===== src/rtl/sync_fifo_param.sv =====
// Parameterised synchronous FIFO with wrap-bit pointers, status flags, sticky error flags,
// and a choice of registered-read or first-word-fall-through output.
module sync_fifo_param #(
  parameter int WIDTH    = 16,
  parameter int DEPTH    = 16,
  parameter int AF_LEVEL = DEPTH - 2,
  parameter int AE_LEVEL = 2,
  parameter int FWFT     = 0
) (
  input  logic                       clk,
  input  logic                       rst,
  input  logic                       wr_en,
  input  logic [WIDTH-1:0]           wr_data,
  input  logic                       rd_en,
  output logic [WIDTH-1:0]           rd_data,
  output logic                       rd_valid,
  output logic                       full,
  output logic                       empty,
  output logic                       almost_full,
  output logic                       almost_empty,
  output logic [$clog2(DEPTH):0]     count,
  output logic                       overflow,
  output logic                       underflow
);

  localparam int ADDR_W = $clog2(DEPTH);
  localparam int PTR_W  = ADDR_W + 1;
  localparam logic [PTR_W-1:0] AF_THR = PTR_W'(AF_LEVEL);
  localparam logic [PTR_W-1:0] AE_THR = PTR_W'(AE_LEVEL);

  logic [WIDTH-1:0] mem [DEPTH];
  logic [PTR_W-1:0] wr_ptr, rd_ptr;
  logic             wr_acc, rd_acc;
  logic [WIDTH-1:0] head;

  // Status is pure combinational decode of the registered pointers, so it never lags.
  assign count        = wr_ptr - rd_ptr;
  assign empty        = (wr_ptr == rd_ptr);
  assign full         = (wr_ptr[ADDR_W] != rd_ptr[ADDR_W]) &&
                        (wr_ptr[ADDR_W-1:0] == rd_ptr[ADDR_W-1:0]);
  assign almost_full  = (count >= AF_THR);
  assign almost_empty = (count <= AE_THR);

  // A full FIFO still takes a write when a read frees the slot on the same edge.
  assign rd_acc = rd_en && !empty;
  assign wr_acc = wr_en && (!full || rd_acc);
  assign head   = mem[rd_ptr[ADDR_W-1:0]];

  always_ff @(posedge clk) begin
    if (rst) begin
      wr_ptr    <= '0;
      rd_ptr    <= '0;
      overflow  <= 1'b0;
      underflow <= 1'b0;
    end else begin
      if (wr_acc) wr_ptr <= wr_ptr + 1'b1;
      if (rd_acc) rd_ptr <= rd_ptr + 1'b1;
      if (wr_en && !wr_acc) overflow <= 1'b1;
      if (rd_en && empty)   underflow <= 1'b1;
    end
  end

  // NOTE: storage has no reset; the pointers alone define what is valid, and a
  // resettable array would prevent mapping onto RAM.
  always_ff @(posedge clk) begin
    if (wr_acc) mem[wr_ptr[ADDR_W-1:0]] <= wr_data;
  end

  generate
    if (FWFT != 0) begin : g_fwft
      assign rd_data  = empty ? '0 : head;
      assign rd_valid = !empty;
    end else begin : g_reg
      logic [WIDTH-1:0] rd_data_q;
      logic             rd_valid_q;

      always_ff @(posedge clk) begin
        if (rst) begin
          rd_data_q  <= '0;
          rd_valid_q <= 1'b0;
        end else begin
          rd_valid_q <= rd_acc;
          if (rd_acc) rd_data_q <= head;
        end
      end

      assign rd_data  = rd_data_q;
      assign rd_valid = rd_valid_q;
    end
  endgenerate

endmodule


===== config.mk =====
export PLATFORM = asap7
export DESIGN_NAME = sync_fifo_param
export DESIGN_NICKNAME = d
export VERILOG_FILES = /design/src/rtl/sync_fifo_param.sv
export SDC_FILE = /design/constraint.sdc
export NUM_CORES = 1
export LEC_CHECK = 0
export BUFFER_PORTS_ARGS = -buffer_cell BUFx2_ASAP7_75t_R
export CAP_MARGIN = 15
export CORE_MARGIN = 1.5
export CORE_UTILIZATION = 35
export CORNER = TC
export DETAILED_ROUTE_END_ITERATION = 16
export PLACE_DENSITY = 0.54
export SKIP_CTS_REPAIR_TIMING = 1
export SLEW_MARGIN = 25
export SYNTH_ARGS = -nofsm -noshare
export SYNTH_HDL_FRONTEND = slang
export SYNTH_SLANG_ARGS = --single-unit

===== constraint.sdc =====
# times in ps, capacitances in fF
create_clock -name clk -period 870 [get_ports clk]
set_input_delay 174 -clock clk [delete_from_list [all_inputs] [get_ports clk]]
set_output_delay 174 -clock clk [all_outputs]
set_load 0.5 [all_outputs]

==> results.md, run 1 <==
* Status: finished, final reports clean
* Antenna diodes at 0
* Crit path launch type: flop
* WHS Path Cells at 2
* Core ar. at 547 µm²
* Clock latency on the worst-skew pair at 85 ps
* Most used cell, CP: MAJx2
* Post-synth ARST share at 0%
* Count of final setup violators at 0
* Synth area leader: DFFHQNx1
* Period Utilization, post-route at 74.4%
* WL final at 4260 µm
* Share of cells above drive strength 1 at 36.1%
* Arrival time worst endpoint at 474 ps
* Synthesized area per cell at 0.129 µm²
* Critical Path End Type: output port
* Slew Limit Fails at 0
* Initial core utilization at 35.6%
* First-pass GRT wire length at 6340 µm
* Worst Skew at 7.76 ps
* CTS tree: built
* Count of cell types in the netlist at 30
* Peak VDD IR at 0.00143 V
* I/O Buffers at 47
* # IOs at 48
* Ys Warns at 1
* Core Rows at 86
* Nets@finish at 1483
* FF-to-FF path depth at 6
* Final setup margin at 222 ps
* Wire per inst at 2.59 µm
* #FFs+latches synth at 285
* Post-Place Cell Area at 194 µm²
* Drt pass-1 iters at 4
* Top cells by area, synth: DFFHQNx1 (43%), NAND2x1 (16%), OA21x2 (14%), OA211x2 (7.2%), BUFx2 (3.2%)
* CP cell instances: INVx2 -> NAND2x1 -> FAx1 -> MAJx2 -> MAJx2 -> XNOR2x2 -> AO21x1 -> BUFx2
* Vias/cell at 7.66
* Critical path peak fanout at 65
* F_max at 1.54 GHz
* Post-Layout Cell Count at 1644
* Drt drc at 0
* Largest net degree at the start of global routing at 73
* Cell Area, Synth at 194 µm²
* Die H at 26.6 µm
* Min cycle time layout at 648 ps
* Slowest CP cell: DFFHQNx3
* Number of buffers created by CTS at 17
* Hold Vio Cnt, Final at 0
* Clock-pin slew on the worst setup and hold paths at 17 ps
* Die area at 706 µm²
* H-tree Lvls at 1
* RSZ-0062 raised after global routing: no
* Initial DRC count at 275
* Setup TNS after final layout at 0 ps
* Remaining antenna violation count at 0
* CTS root buf: BUFx8
* Area growth syn-to-layout at 3.38%
* Die extent in x at 26.6 µm
* Final worst hold slack at 64.4 ps
* Overflow after GRT at 0
* Cell Pwr Density at 5420 mW/mm²
* Synthesized instance count at 1504
* Critical path's largest stage delay at 143 ps
* Most numerous cell in the Yosys netlist: NAND2x1
* Final instance area at 201 µm²
* CTS max path bufs at 3
* Most instantiated cells after synthesis: NAND2x1 (356), DFFHQNx1 (285), OA21x2 (261), INVx1 (139), OA211x2 (120)
* Max Cap Viol at 0
* Placer Congestion at 0.555
* Number of global-route vias before repair at 10.9k
* Cell leakage power at 0.173 µW
* Total GRT Usage at 7.09%
* Worst-Margin Slew at 221 ps
* Kind of critical path: flop to output port
* Total number of vias at 12.6k
* Post-placement cell count at 1615
* Register area share after synthesis at 42.8%
* Syn Nets at 1525
* Post-synth top area share at 42.8%
* CP required at 696 ps
* Relative slew slack at 30.9%
* HP Class: flop to flop
* Top FF cell, synth: DFFHQNx1
* Sink Count at 285
* Place WS at 312 ps
* Hpwl dp at 2590 µm
## registers in the layout (all words and copies together), names as in the netlist
register,cells
rd_data,16
wr_ptr,5
mem,256
underflow,1
overflow,1
rd_ptr,5
rd_valid,1
## cell usage in the layout, fill, tap and decap left out, types with 6 or more instances in the layout
cell type / n
AND2x2: 31
AND3x1: 12
OR3x2: 6
NOR2x1: 21
OR4x1: 13
BUFx2: 48
OA211x2: 120
AOI221x1: 9
BUFx16f: 14
INVx1: 138
OA21x2: 261
NAND2x1: 356
AO221x1: 9
DFFHQNx1: 283
AO21x1: 44
OR3x1: 37
BUFx3: 15
## critical path: cells and delay by family (launching register included)
family                     cells  cell delay, ps
DFF                            1             143
adders and majority gates      3             104
buffers and inverters          2              43
xor gates and xnor gates       1              31
and+or+nand+nor                1              30
AOI/OAI and AO/OA              1              23
## worst paths after layout
kind	start	to	slack [ps]
hold reg to reg	mem[10][6]	mem[10][6]	64
setup reg to reg	rd_ptr[0]	mem[8][2]	324
hold / removal	mem[10][6]	mem[10][6]	64
setup / recovery	rd_ptr[0]	almost_full	222
## cell families after synthesis
| family | count (synthesis) | share of synthesized area (%) |
|---|---|---|
| simple gates | 485 | 22.1 |
| compound gates | 453 | 25.1 |
| flops | 285 | 42.8 |
| buf+inv | 263 | 8.51 |
| xor+xnor | 13 | 1.10 |
| fa+ha+maj | 5 | 0.375 |
## layer usage
| layer | global-route usage, % | up-vias | wire, µm |
|---|---|---|---|
| M7 | 0 | - | 0 |
| M2 | 18.2 | 7111 | 1920 |
| M5 | 1.03 | 0 | 91 |
| M1 | - | 4873 | - |
| M6 | 0 | 0 | 0 |
| M3 | 14.0 | 549 | 1980 |
| M4 | 1.20 | 67 | 268 |
## cell type report
type	instances	area (µm²)
clock buffers	26	6.84
repair buffers	63	4.88
fillers	2526	346
well taps	172	5.02
inverters	139	6.09
clock inverters	3	0.219
flip-flops and latches	285	83.2
multi-input cells	956	94.7
## power breakdown
group	switching [µW]	total, µW	internal, µW
logic	112	265	154
clock network	139	305	166
registers	49.4	520	470
total	300	1090	790
## per-stage QoR
step | total power, µW | utilization (%)
4_1_cts | 1100 | 36.8
3_3_place_gp | 797 | 35.5
2_1_floorplan | 761 | -
5_1_grt | 1120 | 36.8
3_5_place_dp | 797 | 35.5
6_report | 1090 | 36.8
No activity file was read; power rests on OpenSTA's default activity.
==> run 2: changes to the inputs <==
Settings changed: PLACE_DENSITY 0.54 to 0.56.
Clock period 870 ps to 550 ps, I/O delays scaled along.
==> results.md, run 2 (synthesis gave the netlist of run 1 again) <==
* Status: finished, final reports clean
* Worst Skew at 9.92 ps
* Die H at 26.6 µm
* Count of final setup violators at 0
* Setup TNS after final layout at 0 ps
* Internal Pwr Total at 1230 µW
* Initial core utilization at 35.6%
* Vias/cell at 7.74
* Combinational power share at 25.5%
* H-tree Lvls at 1
* Sw frac at 27.9%
* Kind of critical path: flop to output port
* Psw at 475 µW
* CTS tree: built
* First-pass GRT wire length at 6510 µm
* Period Utilization, post-route at 93.6%
* Hpwl dp at 2580 µm
* Cell Pwr Density at 8450 mW/mm²
* Initial DRC count at 250
* Relative slew slack at 25.3%
* Core Rows at 86
* Total number of vias at 12.8k
* Largest net degree at the start of global routing at 107
* Antenna diodes at 0
* Clock-pin slew on the worst setup and hold paths at 19 ps
* Arrival time worst endpoint at 405 ps
* Util after Layout at 36.9%
* F_max at 1.94 GHz
* Fill cell count at 2524
* Critical path peak fanout at 12
* Max reg flops at 256
* Overflow after GRT at 0
* CP required at 440 ps
* Area growth syn-to-layout at 3.77%
* Place WS at 115 ps
* # IOs at 48
* CTS max path bufs at 3
* Clock network fraction of design power at 27.1%
* CTS root buf: BUFx8
* Peak VDD IR at 0.00249 V
* Share of cells above drive strength 1 at 36.6%
* RSZ-0062 raised after global routing: no
* Nets@finish at 1493
* Number of global-route vias before repair at 11.2k
* Drt pass-1 iters at 4
* Core ar. at 547 µm²
* Commonest non-fill, non-tap cells in the layout: NAND2x1 (356), DFFHQNx1 (283), OA21x2 (261)
* Critical Path End Type: output port
* Final instance area at 202 µm²
* Wire per inst at 2.65 µm
* Sequential share of power at 47.5%
* Slew Limit Fails at 0
* Die area at 706 µm²
* Placer Congestion at 0.550
* Clock latency on the worst-skew pair at 90 ps
* Worst-Margin Slew at 239 ps
* Min cycle time layout at 515 ps
* Total GRT Usage at 7.33%
* Max Cap Viol at 0
* Hold Vio Cnt, Final at 0
* Cell leakage power at 0.175 µW
* Number of buffers created by CTS at 17
* Final setup margin at 35.2 ps
* Sink Count at 285
* Die extent in x at 26.6 µm
* Crit path launch type: flop
* HP Class: primary input to flop
* Drt drc at 0
* Remaining antenna violation count at 0
* Commonest non-fill, non-tap cell in the layout: NAND2x1
* I/O Buffers at 47
* Post-Place Cell Area at 195 µm²
* WL final at 4380 µm
[run 2: critical path: stages (launching register included)]
cell      delay (ps)
DFFHQNx1         101
NAND2x1           32
FAx1              42
MAJx2             34
MAJx2             24
XNOR2x2           40
AO21x1            24
BUFx2             19
[run 2: path summary, 6_finish.rpt]
check | slack, ps | to | start | cells after the start
worst max-delay path | 35 | almost_full | wr_ptr[0] | 7
worst min-delay path | 33 | wr_ptr[3] | rst | 2
worst max register to register | 102 | mem[1][11] | wr_ptr[0] | 6
worst min register to register | 64 | mem[10][12] | mem[10][12] | 2
[run 2: power by group through the flow]
stage | Combinational (µW) | Sequential, µW | Clock [µW]
after CTS | 435 | 811 | 466
after detailed placement | 433 | 829 | 0
after global routing | 458 | 813 | 483
final | 434 | 809 | 462
after floorplan | 383 | 821 | 0
after global placement | 431 | 830 | 0
[run 2: cell type report]
type	count	area [µm²]	share of cell area (%)
clock inverters	2	0.219	0.108
repair buffers	73	6.05	3.00
well taps	172	5.02	2.49
inverters	139	6.09	3.02
clock buffers	28	6.44	3.20
multi-input cells	956	94.7	47.0
flip-flops and latches	285	83.2	41.2
[run 2: through the flow]
| stage | cells | hold WS (ps) | power, µW |
|---|---|---|---|
| CTS | 1655 | 30.2 | 1710 |
| global placement | 1625 | 64.3 | 1260 |
| detailed placement | 1625 | 64.0 | 1260 |
| global route | 1655 | 28.2 | 1750 |
| finish | 1655 | 32.9 | 1700 |
| floorplan | 1504 | 62.8 | 1200 |
[run 2: metal layers]
metal | wire length (µm) | global-route usage [%] | up-vias
M2 | 1990 | 18.7 | 7303
M1 | - | - | 4892
M7 | 0 | 0 | -
M4 | 261 | 1.13 | 63
M6 | 0 | 0 | 0
M5 | 131 | 1.49 | 0
M3 | 2000 | 14.3 | 551
